[src/rtl/timer_bank_pkg.sv]
// Shared constants and types for the parametrised timer bank.
package timer_bank_pkg;

  localparam int TMR_ACTIVE_BIT  = 28;
  localparam int TMR_MODE_BIT    = 29;
  localparam int TMR_IEN_BIT     = 30;

  localparam int MAX_TIMERS      = 32;
  localparam int MAX_TIMER_WIDTH = 28;

  typedef enum logic {
    MODE_ONESHOT = 1'b0,
    MODE_RELOAD  = 1'b1
  } tmr_mode_e;

endpackage

[src/rtl/timer_bank_param_channel.sv]
// One down-counting timer: count, hidden reload value, control bits and a
// combinational expiry pulse that the bank latches into its status register.
module timer_channel
  import timer_bank_pkg::*;
#(
  parameter int TIMER_WIDTH = 20
) (
  input  logic        clk_i,
  input  logic        rst_ni,
  input  logic        tick_i,
  input  logic        load_i,
  input  logic [31:0] load_data_i,
  output logic [31:0] word_o,
  output logic        expire_o
);

  localparam logic [TIMER_WIDTH-1:0] ONE = TIMER_WIDTH'(1);

  logic [TIMER_WIDTH-1:0] count_q, count_d;
  logic [TIMER_WIDTH-1:0] reload_q, reload_d;
  logic                   active_q, active_d;
  tmr_mode_e              mode_q, mode_d;
  logic                   ien_q, ien_d;
  logic                   unused_data;

  // Only the count field and the three control bits are stored.
  assign unused_data = ^load_data_i;

  always_ff @(posedge clk_i or negedge rst_ni) begin
    if (!rst_ni) begin
      count_q  <= '0;
      reload_q <= '0;
      active_q <= 1'b0;
      mode_q   <= MODE_ONESHOT;
      ien_q    <= 1'b0;
    end else begin
      count_q  <= count_d;
      reload_q <= reload_d;
      active_q <= active_d;
      mode_q   <= mode_d;
      ien_q    <= ien_d;
    end
  end

  // A load overrides a coincident tick, so it can never report an expiry.
  always_comb begin
    count_d  = count_q;
    reload_d = reload_q;
    active_d = active_q;
    mode_d   = mode_q;
    ien_d    = ien_q;
    expire_o = 1'b0;
    if (load_i) begin
      count_d  = load_data_i[TIMER_WIDTH-1:0];
      reload_d = load_data_i[TIMER_WIDTH-1:0];
      active_d = load_data_i[TMR_ACTIVE_BIT];
      mode_d   = tmr_mode_e'(load_data_i[TMR_MODE_BIT]);
      ien_d    = load_data_i[TMR_IEN_BIT];
    end else if (tick_i && active_q) begin
      if (count_q > ONE) begin
        count_d = count_q - ONE;
      end else if (count_q == ONE) begin
        expire_o = 1'b1;
        if (mode_q == MODE_RELOAD) begin
          count_d = reload_q;
        end else begin
          count_d  = '0;
          active_d = 1'b0;
        end
      end
    end
  end

  always_comb begin
    word_o                    = '0;
    word_o[TIMER_WIDTH-1:0]   = count_q;
    word_o[TMR_ACTIVE_BIT]    = active_q;
    word_o[TMR_MODE_BIT]      = mode_q;
    word_o[TMR_IEN_BIT]       = ien_q;
  end

endmodule

[src/rtl/timer_bank_param.sv]
// Parametrised bank of down-counting timers on an AVMM slave with sticky
// W1C expiry status and a registered level interrupt.
module timer_bank_param
  import timer_bank_pkg::*;
#(
  parameter int NUM_TIMERS  = 8,
  parameter int TIMER_WIDTH = 20,
  parameter int ADDR_WIDTH  = $clog2(NUM_TIMERS + 1)
) (
  input  logic                  clk,
  input  logic                  areset_n,
  input  logic                  iTickCE,
  input  logic [ADDR_WIDTH-1:0] avmm_address,
  input  logic                  avmm_read,
  input  logic                  avmm_write,
  input  logic [31:0]           avmm_writedata,
  output logic [31:0]           avmm_readdata,
  output logic                  avmm_readdatavalid,
  output logic                  irq
);

  if (NUM_TIMERS < 1 || NUM_TIMERS > MAX_TIMERS) begin : g_bad_num_timers
    $error("timer_bank_param: NUM_TIMERS out of range 1..32");
  end
  if (TIMER_WIDTH < 1 || TIMER_WIDTH > MAX_TIMER_WIDTH) begin : g_bad_timer_width
    $error("timer_bank_param: TIMER_WIDTH out of range 1..28");
  end

  logic [1:0]            rst_sync_q;
  logic                  rst_n;
  logic [1:0]            tick_hist_q;
  logic                  tick;
  logic [NUM_TIMERS-1:0] load_vec;
  logic [NUM_TIMERS-1:0] expire_vec;
  logic [NUM_TIMERS-1:0] ien_vec;
  logic [NUM_TIMERS-1:0] w1c_mask;
  logic [NUM_TIMERS-1:0] expired_q, expired_d;
  logic [31:0]           words [NUM_TIMERS];
  logic                  status_wr;
  logic [31:0]           rd_word;
  logic [31:0]           rdata_q;
  logic                  rvalid_q;
  logic                  irq_q;

  // Assertion is immediate; release is retimed so no flop leaves reset mid-cycle.
  always_ff @(posedge clk or negedge areset_n) begin
    if (!areset_n) rst_sync_q <= 2'b00;
    else           rst_sync_q <= {rst_sync_q[0], 1'b1};
  end
  assign rst_n = rst_sync_q[1];

  always_ff @(posedge clk or negedge rst_n) begin
    if (!rst_n) tick_hist_q <= 2'b00;
    else        tick_hist_q <= {tick_hist_q[0], iTickCE};
  end
  assign tick = tick_hist_q[0] & ~tick_hist_q[1];

  assign status_wr = avmm_write && (avmm_address == ADDR_WIDTH'(NUM_TIMERS));
  assign w1c_mask  = status_wr ? avmm_writedata[NUM_TIMERS-1:0] : '0;

  for (genvar i = 0; i < NUM_TIMERS; i++) begin : g_timer
    assign load_vec[i] = avmm_write && (avmm_address == ADDR_WIDTH'(i));
    assign ien_vec[i]  = words[i][TMR_IEN_BIT];

    timer_channel #(
      .TIMER_WIDTH(TIMER_WIDTH)
    ) u_channel (
      .clk_i       (clk),
      .rst_ni      (rst_n),
      .tick_i      (tick),
      .load_i      (load_vec[i]),
      .load_data_i (avmm_writedata),
      .word_o      (words[i]),
      .expire_o    (expire_vec[i])
    );
  end

  // A new expiry beats a clear arriving in the same cycle.
  assign expired_d = (expired_q & ~load_vec & ~w1c_mask) | expire_vec;

  always_comb begin
    rd_word = '0;
    for (int k = 0; k < NUM_TIMERS; k++) begin
      if (avmm_address == ADDR_WIDTH'(k)) rd_word = words[k];
    end
    if (avmm_address == ADDR_WIDTH'(NUM_TIMERS)) rd_word[NUM_TIMERS-1:0] = expired_q;
  end

  always_ff @(posedge clk or negedge rst_n) begin
    if (!rst_n) begin
      expired_q <= '0;
      irq_q     <= 1'b0;
      rdata_q   <= '0;
      rvalid_q  <= 1'b0;
    end else begin
      expired_q <= expired_d;
      irq_q     <= |(expired_q & ien_vec);
      rvalid_q  <= avmm_read;
      if (avmm_read) rdata_q <= rd_word;
    end
  end

  assign avmm_readdata      = rdata_q;
  assign avmm_readdatavalid = rvalid_q;
  assign irq                = irq_q;

endmodule

[config.mk]
export PLATFORM = asap7
export DESIGN_NAME = timer_bank_param
export DESIGN_NICKNAME = d
export VERILOG_FILES = /design/src/rtl/timer_bank_pkg.sv /design/src/rtl/timer_bank_param_channel.sv /design/src/rtl/timer_bank_param.sv
export SDC_FILE = /design/constraint.sdc
export NUM_CORES = 1
export LEC_CHECK = 0
export ABC_AREA = 1
export BUFFER_PORTS_ARGS = -buffer_cell BUFx2_ASAP7_75t_R
export CORE_MARGIN = 3
export CORE_UTILIZATION = 40
export CORNER = WC
export CTS_BUF_LIST = BUFx2_ASAP7_75t_R BUFx4_ASAP7_75t_R BUFx8_ASAP7_75t_R
export CTS_CLUSTER_SIZE = 16
export DETAILED_ROUTE_END_ITERATION = 8
export SLEW_MARGIN = 20
export SYNTH_ARGS = -nofsm -noshare
export SYNTH_HDL_FRONTEND = slang
export SYNTH_SLANG_ARGS = --single-unit
[constraint.sdc]
# times in ps, capacitances in fF
create_clock -name clk -period 4000 [get_ports clk]
set_input_delay 400 -clock clk [delete_from_list [all_inputs] [get_ports clk]]
set_output_delay 400 -clock clk [all_outputs]
set_load 5 [all_outputs]
# Yosys cells after proc, flatten, opt, wreduce, memory -nomap -nowiden
# Cells that the tools add are included.
dict set report op_classes {
  shifts 0
  n_lt_le_gt_ge 8
  n_addsub 8
  reduce_logical 59
  muxes 122
  mul 0
  div_mod_pow 0
  n_eq_ne 32
  bitwise 8
}
# cell n
set ops {}
lappend ops {{$mux W20} 40}
lappend ops {{$eq A20 B1 Y1 const B} 8}
lappend ops {{$gt A20 B1 Y1 const B} 8}
lappend ops {{$sub A20 B1 Y20 const B} 8}
lappend ops {{$mux W32} 4}
lappend ops {{$mux W31} 4}
lappend ops {{$mux W1} 72}
lappend ops {{$ne A2 B1 Y1 const B} 16}
lappend ops {{$reduce_and A4 Y1} 8}
lappend ops {{$reduce_bool A2 Y1} 16}
lappend ops {{$and A8 B8 Y8} 3}
lappend ops {{$reduce_bool A3 Y1} 8}
lappend ops {{$logic_and A1 B1 Y1} 17}
lappend ops {{$eq A4 B3 Y1 const B} 4}
lappend ops {{$mux W8} 2}
lappend ops {{$not A8 Y8} 2}
lappend ops {{$reduce_and A2 Y1} 8}
lappend ops {{$eq A4 B2 Y1 const B} 2}
lappend ops {{$or A8 B8 Y8} 1}
lappend ops {{$reduce_or A8 Y1} 1}
lappend ops {{$eq A4 B1 Y1 const B} 1}
lappend ops {{$eq A4 B4 Y1 const B} 1}
lappend ops {{$logic_not A4 Y1} 1}
lappend ops {{$and A1 B1 Y1} 1}
lappend ops {{$not A1 Y1} 1}
dict set report word_totals {
  elab_cells 283
  ram_bits 0
  inputBits 41
  register_bits 390
  n_memories 0
  latch_bits 0
  mem_bits_ro 0
  out_inout_bits 34
}

# Depth between registers and ports, before layout
# Gate-level depths: netlist of the first run.
dict set report depth {
  ltp_word 10
  ltp_mapped 13
}

# Hierarchy
# Synthesis of the first run repeated with hierarchy kept, for this count alone.
dict set report unflattened {
  cells_unflattened 3571
  area_unflattened_um2 450.886
}
# mod seq_area_each_um2 area_per_inst_um2 cells_each instances
set modules_own_cells {}
lappend modules_own_cells {{timer_channel (g_timer[0].u_channel ...)} 16.300 46.219 366 7}
lappend modules_own_cells {timer_bank_param 17.438 81.765 660 1}
lappend modules_own_cells {{timer_channel (g_timer[7].u_channel)} 16.300 45.592 349 1}

# Worst setup path before layout of the first run
# Ideal clock, no wire load.
dict set report synth_timing {
  path_type {input -> register}
  startpoint {input port avmm_address[3]}
  endpoint {register g_timer[6].u_channel.count_q[10]}
  slack_ps 3197.8
  path_stages 10
  setup_ps 38.9
  path_buffers 2
  required_ps 3961.1
  arrival_time_ps 763.3
  cell_sequence {BUFx3 -> INVx1 -> NAND2x1 -> NOR2x1 -> AND2x4 -> AO21x1 -> INVx2 -> BUFx3 -> AOI21x1 -> OAI21x1}
}
dict set report synth_via {
  elab_chain_cells 4
  elab_cells_between_ends 6
  classes_between {1 x eq/ne; 1 x mux; 4 x reduce/logical}
}
# item line_no
set synth_lines {}
lappend synth_lines {{from (decl)} timer_bank_param.sv:13} ;# input logic [ADDR_WIDTH-1:0] avmm_address,
lappend synth_lines {{$eq A4 B3 Y1 (*)} timer_bank_param.sv:62} ;# assign load_vec[i] = avmm_write && (avmm_address == ADDR_WIDTH'(i));
lappend synth_lines {{$logic_and A1 B1 Y1 (*)} timer_bank_param.sv:62}
lappend synth_lines {{$reduce_bool A3 Y1 (no source line) / $reduce_bool A2 Y1 (equally long branches)} -}
lappend synth_lines {{$reduce_and A2 Y1 (no source line)} -}
lappend synth_lines {{to (signal assigned)} timer_bank_param_channel.sv:37} ;# count_q <= count_d;
lappend synth_lines {{to (decl)} timer_bank_param_channel.sv:19} ;# logic [TIMER_WIDTH-1:0] count_q, count_d;
# Every way passes the cells marked *; elsewhere a longest branch is shown, timed or not.
# A chain may end at the register's enable or synchronous reset.

# Worst setup path after layout of the first run
dict set report layout_timing {
  startpoint {input port avmm_address[1]}
  endpoint {register g_timer[3].u_channel.count_q[15]}
}
dict set report layout_via {
  elab_chain_cells 4
  elab_cells_between_ends 6
  classes_between {1 x eq/ne; 1 x mux; 4 x reduce/logical}
}
# item line_no
set layout_lines {}
lappend layout_lines {{$eq A4 B2 Y1 (*)} timer_bank_param.sv:62}
lappend layout_lines {{$logic_and A1 B1 Y1 (*)} timer_bank_param.sv:62}
lappend layout_lines {{$reduce_bool A3 Y1 (no source line) / $reduce_bool A2 Y1 (equally long branches)} -}
lappend layout_lines {{$reduce_and A2 Y1 (no source line)} -}
lappend layout_lines {{to (signal assigned)} timer_bank_param_channel.sv:37}
lappend layout_lines {{to (decl)} timer_bank_param_channel.sv:19}
# Marked as above.

==> flow_summary.json, run 1 <==
{
  "status": "complete, no violations",
  "worstMarginPinSlew_ps": 251,
  "num_rows": 114,
  "syn_area_per_cell_um2": 0.129,
  "drive_above_1_share_pct": 19.7,
  "ant_nets": 0,
  "drt_iter0_markers": 710,
  "port_buffers": 56,
  "antenna_cells": 0,
  "worstSetupStartpointType": "input pin",
  "fin_crit_ps": 1082,
  "rrSetupSlack_ps": 3250,
  "die_x_um": 37.1,
  "fin_ws_ps": 2918,
  "clockBufferDepth": 3,
  "fin_cells": 3721,
  "first_pass_iters": 4,
  "cts_htree_levels": 2,
  "cp-endpoint": "g_timer[3].u_channel.count_q[15]",
  "worst_r2r_path_depth": 5,
  "crit_arrival_ps": 1176,
  "via_count": 28400,
  "fmax_ghz": 0.924,
  "wl_per_cell_um": 2.94,
  "syn2layout_area_growth_pct": 9.08,
  "cp_top_family": "buffers and inverters",
  "nFillCells": 5182,
  "totalWireLength_mm": 11.0,
  "finalPower_mw": 0.394,
  "io_pins": 75,
  "clk_latency_ps": 131,
  "grt-ovfl-total": 0,
  "holdBufCountCts": 0,
  "crit_path_start": "avmm_address[1]",
  "ys_async_sr_fraction_pct": 100,
  "p_per_area_nw_per_um2": 935,
  "clock_sinks": 381,
  "design_area_um2": 421,
  "rsz0062_at_grt": "false",
  "cts_setup_buffers": 0,
  "post-place-cells": 3624,
  "gp_congestion": 0.615,
  "slowest_stage": "BUFx2",
  "ys_types": 43,
  "numCtsBuffers": 51,
  "grt_pass1_wl_mm": 15.6,
  "finalSetupTns_ps": 0,
  "root_buffer": "BUFx8",
  "hp-class": "reg2reg",
  "seqCellArea_um2": 144,
  "critPathKind": "in2reg",
  "rr_startpoint": "rst_sync_q[1]",
  "ys_ff_latch": 381,
  "critPathMostFrequentCell": "BUFx2",
  "die_y_um": 37.1,
  "yosysSeqAreaShare_pct": 37.4,
  "grt.total_usage_pct": 9.23,
  "cts.clk_slew.worst_paths_ps": 20,
  "clock_skew_ps": 11.3,
  "regToRegEndpoint": "g_timer[7].u_channel.count_q[8]",
  "core_area_um2": 956,
  "viasPerCell": 7.64,
  "setup_viol": 0,
  "synth_cells": 3006,
  "worstPathRequired_ps": 4094,
  "cts_tree": "built",
  "hpwl_mm": 7.85,
  "slew_violations": 0,
  "fin_nets": 3443,
  "holdWs_ps": 67.8,
  "dieArea_um2": 1370,
  "cp_num_buf_inv": 5,
  "synth_area_um2": 386,
  "cts-resized-gates": 0,
  "grt_pass1_vias": 24100,
  "slowest_delay_ps": 127,
  "total_leakage_power_nw": 4200,
  "end_kind": "register",
  "cap_violations": 0,
  "grt_max_degree": 83,
  "multi_input_area_um2": 210,
  "post-place-ws_ps": 2808,
  "path_depth": 11,
  "final_core_util_pct": 44.1,
  "relSlewSlack_pct": 21.5,
  "ir_worst_vdd_uv": 346,
  "post_dp_cell_area_um2": 407,
  "initial_core_util_pct": 40.4,
  "hold_violations": 0,
  "path_cells": "BUFx2 > AND2x2 > NAND2x2 > NOR2x1 > BUFx3 > INVx2 > BUFx2 > NAND3x1 > INVx1 > OAI22x1 > AOI21x1",
  "synth-main-ff-cell": "DFFASRHQNx1",
  "drc": 0,
  "period_share_pct": 27.0,
  "yosys_warnings": 1,
  "crit_path_max_fanout": 33
}
[power breakdown]
part | internal, mW | switching [mW]
combinational | 0.0726 | 0.0859
sequential | 0.120 | 0.0333
clock | 0.0439 | 0.0342
total | 0.236 | 0.153
[metal layers]
| layer | part of all wire (%) | GRT usage (%) | wire [µm] | vias to the layer above |
|---|---|---|---|---|
| M1 | - | - | - | 10200 |
| M2 | 38 | 22.3 | 4180 | 16400 |
| M3 | 47 | 18.0 | 5160 | 1756 |
| M4 | 12 | 2.99 | 1370 | 151 |
| M5 | 2.2 | 1.65 | 243 | 0 |
| M6 | 0 | 0 | 0 | 0 |
| M7 | 0 | 0 | 0 | - |
[placed cells by master (no fill, tap or decap), types with 3 or more instances in the layout]
cell and count:
TIEHIx1 382, AND5x1 14, BUFx10 5, BUFx5 3, INVx1 418, OA211x2 10, NAND3x1 20, BUFx3 9
INVx2 22, AOI211x1 8, XOR2x2 56, AOI221x1 6, OAI21x1 241, NOR2x2 12, AO22x1 10, BUFx4f 7
DFFASRHQNx1 381, OR2x2 18, OAI22x1 23, AND2x2 216, TIELOx1 9, OA22x2 7, OA21x2 112, AND4x1 22
AND3x1 156, XNOR2x2 5, INVx3 4, BUFx2 93, AOI22x1 32, NOR3x1 29, BUFx8 62, OR4x1 12
AOI21x1 195, NAND2x2 23, AO21x1 188, BUFx6f 5, AO221x1 8, NOR2x1 349, OR3x1 15, NAND2x1 240
[cell families after synthesis]
| kind of cell | after synthesis | share of synthesized area (%) |
|---|---|---|
| buffers and inverters | 590 | 8.25 |
| other | 2 | 0.0226 |
| AO/OA/AOI/OAI | 842 | 24.4 |
| flip-flops | 381 | 37.4 |
| AND/OR/NAND/NOR | 1130 | 27.4 |
| XOR/XNOR | 61 | 2.53 |
[layout make-up]
class                      count  share of cell area, %
tap                          286                   1.98
clock inverter                11                  0.163
sequential                   381                   34.3
tie                          391                   4.06
clock buffer                  75                   2.80
multi-input combinational   2033                   49.8
inverter                     434                   4.57
timing repair buffer         110                   2.34
[how the worst min path moves through the flow]
stage	startpoint	to	slack [ps]	cells past startpoint
finish	rst_sync_q[0]	rst_sync_q[1]	68	1
global route	rst_sync_q[0]	rst_sync_q[1]	69	1
CTS	rst_sync_q[0]	rst_sync_q[1]	68	1
detailed placement	rst_sync_q[0]	rst_sync_q[1]	68	1
global placement	rst_sync_q[0]	rst_sync_q[1]	68	1
floorplan	rst_sync_q[0]	rst_sync_q[1]	67	1
[Yosys cell counts, drive strengths merged (32+ instances only)]
library cell	n	share of area [%]
AND2	218	5.0
DFFASRHQN	381	37
AOI21	195	5.9
OA21	112	3.0
AOI22	32	1.2
XOR2	56	2.3
NAND2	263	6.3
AO21	188	4.3
OAI21	241	7.3
INV	434	5.0
NOR2	361	8.4
BUF	156	3.3
AND3	156	3.5
[state kept, by name (all words and copies together) (netlist names)]
name                        flops
g_timer.u_channel.reload_q    160
avmm_readdata                  23
g_timer.u_channel.ien_q         8
g_timer.u_channel.active_q      8
tick_hist_q                     2
expired_q                       8
avmm_readdatavalid              1
g_timer.u_channel.mode_q        8
rst_sync_q                      2
irq                             1
g_timer.u_channel.count_q     160
No activity file was read; power rests on OpenSTA's default activity.
==> run 2, diff against run 1 <==
Settings changed: ABC_AREA 1 to 0.
Clock period 4000 ps to 943 ps, I/O delays scaled along.
==> run 2 against run 1 <==
Register-to-register slack worse by 3000 ps. Power rose to 3.8 times the previous value. Die area down 8.3%. Synthesized cell count down 20%. Clock-buffer cell count up 7. Clock skew down 0.74 ps. Non-clock buffer count up 8. Wire length down 3.0%. Critical path type is now reg2reg. Largest cell class unchanged.
==> flow_summary.json, run 2 <==
{
  "ys_ff_latch": 381,
  "die_x_um": 35.5,
  "rsz0062_at_grt": "false",
  "first_pass_iters": 5,
  "crit_path_max_fanout": 12,
  "port_buffers": 56,
  "synth.most_common_cell": "DFFASRHQNx1",
  "viasPerCell": 8.85,
  "fin_nets": 2800,
  "fin_crit_ps": 690,
  "final_core_util_pct": 44.4,
  "crit_arrival_ps": 780,
  "final_cell_mix": "TIEHIx1 (382), DFFASRHQNx1 (381), AO21x1 (237)",
  "synth_cells": 2400,
  "core_area_um2": 858,
  "cts_htree_levels": 2,
  "fmax_ghz": 1.45,
  "finalPower_mw": 1.48,
  "worstPathRequired_ps": 1032,
  "dieArea_um2": 1260,
  "total_leakage_power_nw": 3660,
  "clock_sinks": 381,
  "grt_pass1_wl_mm": 15.1,
  "wl_per_cell_um": 3.46,
  "ir_worst_vdd_uv": 1310,
  "totalWireLength_mm": 10.6,
  "hpwl_mm": 7.37,
  "multi_input_area_um2": 180,
  "synth-main-ff-cell": "DFFASRHQNx1",
  "grt-ovfl-total": 0,
  "initial_core_util_pct": 40.6,
  "syn2layout_area_growth_pct": 9.44,
  "die_y_um": 35.5,
  "grt.total_usage_pct": 9.62,
  "status": "complete, no violations",
  "post_dp_cell_area_um2": 365,
  "numCtsBuffers": 50,
  "ys_types": 50,
  "cts.clk_slew.worst_paths_ps": 22,
  "synth_area_um2": 348,
  "ant_nets": 0,
  "cts_setup_buffers": 0,
  "period_share_pct": 73.2,
  "hp-class": "in2reg",
  "setup_viol": 0,
  "grt_pass1_vias": 23000,
  "io_pins": 75,
  "yosysTopAreaCell": "DFFASRHQNx1",
  "worstSetupStartpointType": "register",
  "yosysTopAreaCellShare_pct": 41.5,
  "clock_skew_ps": 10.5,
  "num_rows": 108,
  "hold_violations": 0,
  "finalSetupTns_ps": 0,
  "fin_cells": 3071,
  "end_kind": "register",
  "yosys_warnings": 1,
  "ys_async_sr_fraction_pct": 100,
  "gp_congestion": 0.638,
  "antenna_cells": 0,
  "clk_latency_ps": 130,
  "mostFrequentLayoutCell": "TIEHIx1",
  "p_per_area_nw_per_um2": 3890,
  "nFillCells": 4351,
  "syn_area_per_cell_um2": 0.145,
  "post-place-cells": 2963,
  "drc": 0,
  "design_area_um2": 381,
  "slew_violations": 0,
  "rrSetupSlack_ps": 253,
  "drive_above_1_share_pct": 25.4,
  "root_buffer": "BUFx8",
  "yosysSeqAreaShare_pct": 41.5,
  "cap_violations": 0,
  "synth_common_cells": "DFFASRHQNx1 (381), AO21x1 (237), INVx1 (152)",
  "synthTopCellsByArea": "DFFASRHQNx1 (41%), AO21x1 (6.0%), OA21x2 (4.2%), AOI21x1 (3.5%), NAND2x1 (3.4%)",
  "drt_iter0_markers": 844,
  "cts_tree": "built",
  "clockBufferDepth": 3,
  "via_count": 27200,
  "grt_max_degree": 83,
  "worstMarginPinSlew_ps": 261,
  "critPathKind": "reg2reg",
  "seqCellArea_um2": 144,
  "relSlewSlack_pct": 18.5
}
run 2: cell count changes in the layout (fill, tap and decap cells not counted), sizes merged, moves of 53 or more:
cell	change
AND2	-142
AND3	-67
AND4	+77
AOI21	-90
INV	-279
NAND2	-128
NOR2	-229
OA22	+53
OAI21	-148
OR3	+83
run 2: worst paths after layout:
check | from | to | cells after the start
worst max-delay path | tick_hist_q[0] | g_timer[5].u_channel.count_q[7] | 7
worst min register to register | rst_sync_q[0] | rst_sync_q[1] | 1
worst min-delay path | avmm_read | avmm_readdatavalid | 1
worst max register to register | tick_hist_q[0] | g_timer[5].u_channel.count_q[7] | 7
max in group asynchronous | rst_sync_q[1] | g_timer[6].u_channel.reload_q[6] | 4
min in group asynchronous | areset_n | rst_sync_q[1] | 4
run 2: power by group:
part           total [mW]  switching, mW  internal (mW)
Clock               0.343          0.143          0.200
Combinational       0.468          0.210          0.256
Sequential          0.671          0.173          0.496
run 2: repair_timing:
action                                 in CTS  in global routing
hold buffers                                5                  0
endpoints found under the hold margin       3                  0
resized for setup                           0                  0
run 2: routing by layer:
layer | vias up | track usage (%) | wire length, µm
M1 | 9041 | - | -
M2 | 15700 | 22.0 | 3760
M3 | 2234 | 19.0 | 5100
M5 | 2 | 2.15 | 329
M7 | - | 0 | 0
M4 | 216 | 3.77 | 1440
M6 | 0 | 0 | 0
run 2: layout make-up:
class / count / share of cell area, %
Timing Repair Buffer: 118 / 2.85
Multi-Input combinational cell: 1662 / 47.3
Sequential cell: 381 / 37.9
Inverter: 155 / 1.84
Clock buffer: 82 / 3.34
Tap cell: 271 / 2.07
Clock inverter: 11 / 0.188
Tie cell: 391 / 4.49
run 2: cells by family (layout without fill, tap and decap cells):
| family | count (synthesis) | in the layout | synth area share, % |
|---|---|---|---|
| AO/OA/AOI/OAI | 863 | 863 | 28.9 |
| buffers and inverters | 355 | 366 | 6.71 |
| XOR/XNOR | 69 | 69 | 3.18 |
| other | 2 | 391 | 0.0251 |
| AND/OR/NAND/NOR | 730 | 730 | 19.7 |
| flip-flops | 381 | 381 | 41.5 |
run 2: through the flow:
step	hold WS [ps]	setup WS [ps]
4_1_cts	4.48	269
6_report	10.5	253
5_1_grt	1.42	245
3_3_place_gp	70.2	282
2_1_floorplan	66.1	236
3_5_place_dp	70.5	272
run 2: worst max-delay path, cell delays in order, from the launching register on:
cell	delay (ps)
DFFASRHQNx1	142
INVx2	39
NAND2x1	90
NOR2x1	75
AOI21x1	123
BUFx2	111
AOI21x1	35
AOI22x1	27
==> run 3, diff against run 2 <==
Clock period 943 ps to 560 ps, I/O delays scaled along.
==> run 3 against run 2 <==
Final area is 3.8% higher. Core utilization increased by 1.7 points. Wire length grew 3.2%. Sequential cell count stayed put. Maximum frequency is 33% higher. Clock power increased by 69%. First-iteration DRC count fell by 0.83%. Critical endpoint is now g_timer[3].u_channel.count_q[18].
==> flow_summary.json, run 3 (synthesized netlist as in run 2, its figures left out) <==
{
  "core_area_um2": 858,
  "relSlewSlack_pct": 27.9,
  "period_share_pct": 92.8,
  "ant_nets": 0,
  "setup_viol": 0,
  "cts_tree": "built",
  "clockBufferDepth": 3,
  "drc": 0,
  "wl_per_cell_um": 3.35,
  "fmax_ghz": 1.92,
  "dieArea_um2": 1260,
  "slowest_delay_ps": 106,
  "worstMarginPinSlew_ps": 231,
  "clk_latency_ps": 132,
  "finalSetupTns_ps": 0,
  "numCtsBuffers": 51,
  "hpwl_mm": 8.00,
  "total_leakage_power_nw": 3940,
  "initial_core_util_pct": 40.6,
  "final_core_util_pct": 46.1,
  "cts_setup_buffers": 0,
  "rr_startpoint": "g_timer[3].u_channel.count_q[6]",
  "fin_crit_ps": 520,
  "port_buffers": 56,
  "via_count": 28400,
  "cp_num_buf_inv": 1,
  "crit_path_start": "g_timer[3].u_channel.count_q[6]",
  "status": "complete, no violations",
  "worstSetupStartpointType": "register",
  "p_per_area_nw_per_um2": 6550,
  "io_pins": 75,
  "hp-class": "in2reg",
  "multi_input_area_um2": 180,
  "root_buffer": "BUFx8",
  "rsz0062_at_grt": "false",
  "antenna_cells": 0,
  "cp_top_family": "simple AND/OR/NAND/NOR gates",
  "mostFrequentLayoutCell": "TIEHIx1",
  "slew_violations": 0,
  "grt.total_usage_pct": 9.97,
  "totalWireLength_mm": 11.0,
  "worstPathRequired_ps": 652,
  "viasPerCell": 8.66,
  "die_y_um": 35.5,
  "clock_sinks": 381,
  "grt-ovfl-total": 0,
  "grt_max_degree": 75,
  "drt_iter0_markers": 837,
  "nFillCells": 4381,
  "holdBufCountCts": 18,
  "seqCellArea_um2": 144,
  "grt_pass1_vias": 23900,
  "ir_worst_vdd_uv": 2070,
  "first_pass_iters": 7,
  "hold_violations": 0,
  "fin_nets": 3010,
  "gp_congestion": 0.638,
  "drive_above_1_share_pct": 30.5,
  "slowest_stage": "DFFASRHQNx1",
  "hp-start": "avmm_writedata[1]",
  "cts.clk_slew.worst_paths_ps": 22,
  "cts-resized-gates": 0,
  "crit_path_max_fanout": 13,
  "clock_skew_ps": 11.2,
  "die_x_um": 35.5,
  "path_cells": "AND4x1 > AND2x2 > AND2x2 > OAI21x1 > BUFx6f > OA21x2 > OAI22x1",
  "crit_arrival_ps": 612,
  "critPathKind": "reg2reg",
  "syn2layout_area_growth_pct": 13.6,
  "grt_pass1_wl_mm": 15.5,
  "cap_violations": 0,
  "critPathMostFrequentCell": "AND2x2",
  "final_cell_mix": "TIEHIx1 (382), DFFASRHQNx1 (381), BUFx2 (303)",
  "end_kind": "register",
  "num_rows": 108,
  "cts_htree_levels": 2
}
-- run 3: cell count changes in the layout (fill, tap and decap cells not counted), sizes merged --
cell / delta
BUF: +207
INV: -2
-- run 3: path summary, 6_finish.rpt --
check                                              endpoint  slack [ps]  cells after the start
max                        g_timer[3].u_channel.count_q[18]          40                      7
min                        g_timer[6].u_channel.reload_q[1]           9                      2
max reg2reg                g_timer[3].u_channel.count_q[18]          40                      7
min reg2reg                                   rst_sync_q[1]          69                      1
max in group asynchronous  g_timer[7].u_channel.count_q[17]         219                      2
min in group asynchronous                     rst_sync_q[0]          23                      6
-- run 3: metrics by stage --
step | hold slack (ps) | instance area (µm²) | cells | total power [mW] | setup WS, ps
after detailed placement | 48.7 | 381 | 3169 | 2.00 | 50.9
final | 9.03 | 395 | 3276 | 2.59 | 40.4
after CTS | 4.29 | 395 | 3276 | 2.58 | 46.2
after global routing | 4.71 | 395 | 3276 | 2.66 | 26.8
after floorplan | 27.8 | 365 | 2789 | 1.76 | 0.504
after global placement | 48.4 | 381 | 3169 | 1.99 | 51.7
-- run 3: routing by layer --
layer  share of wire, %  track usage [%]  wire length, µm
M2                   34             22.8             3730
M7                0.064                0                7
M3                   47             19.4             5130
M6                 0.13                0               14
M4                   15             3.63             1620
M5                  4.2             2.87              458
-- run 3: worst register-to-register path: cells and delay by family, from the launching register on --
| family | cells | stage delay (ps) |
|---|---|---|
| compound gates | 3 | 104 |
| simple gates | 3 | 216 |
| flops | 1 | 106 |
| buf+inv | 1 | 55 |
-- run 3: layout make-up --
type                            count  area share (%)
Clock buffer                       80            3.20
Clock inverter                      9           0.155
Tie cell                          391            4.33
Multi-Input combinational cell   1662            45.6
Tap cell                          271            2.00
Sequential cell                   381            36.5
Timing Repair Buffer              327            6.41
Inverter                          155            1.78
-- run 3: power by group --
part	switching (mW)	leakage (nW)	internal, mW	total, mW
registers	0.142	962	0.835	0.978
logic	0.531	2740	0.500	1.03
clock network	0.242	242	0.336	0.579
total	0.914	3940	1.67	2.59
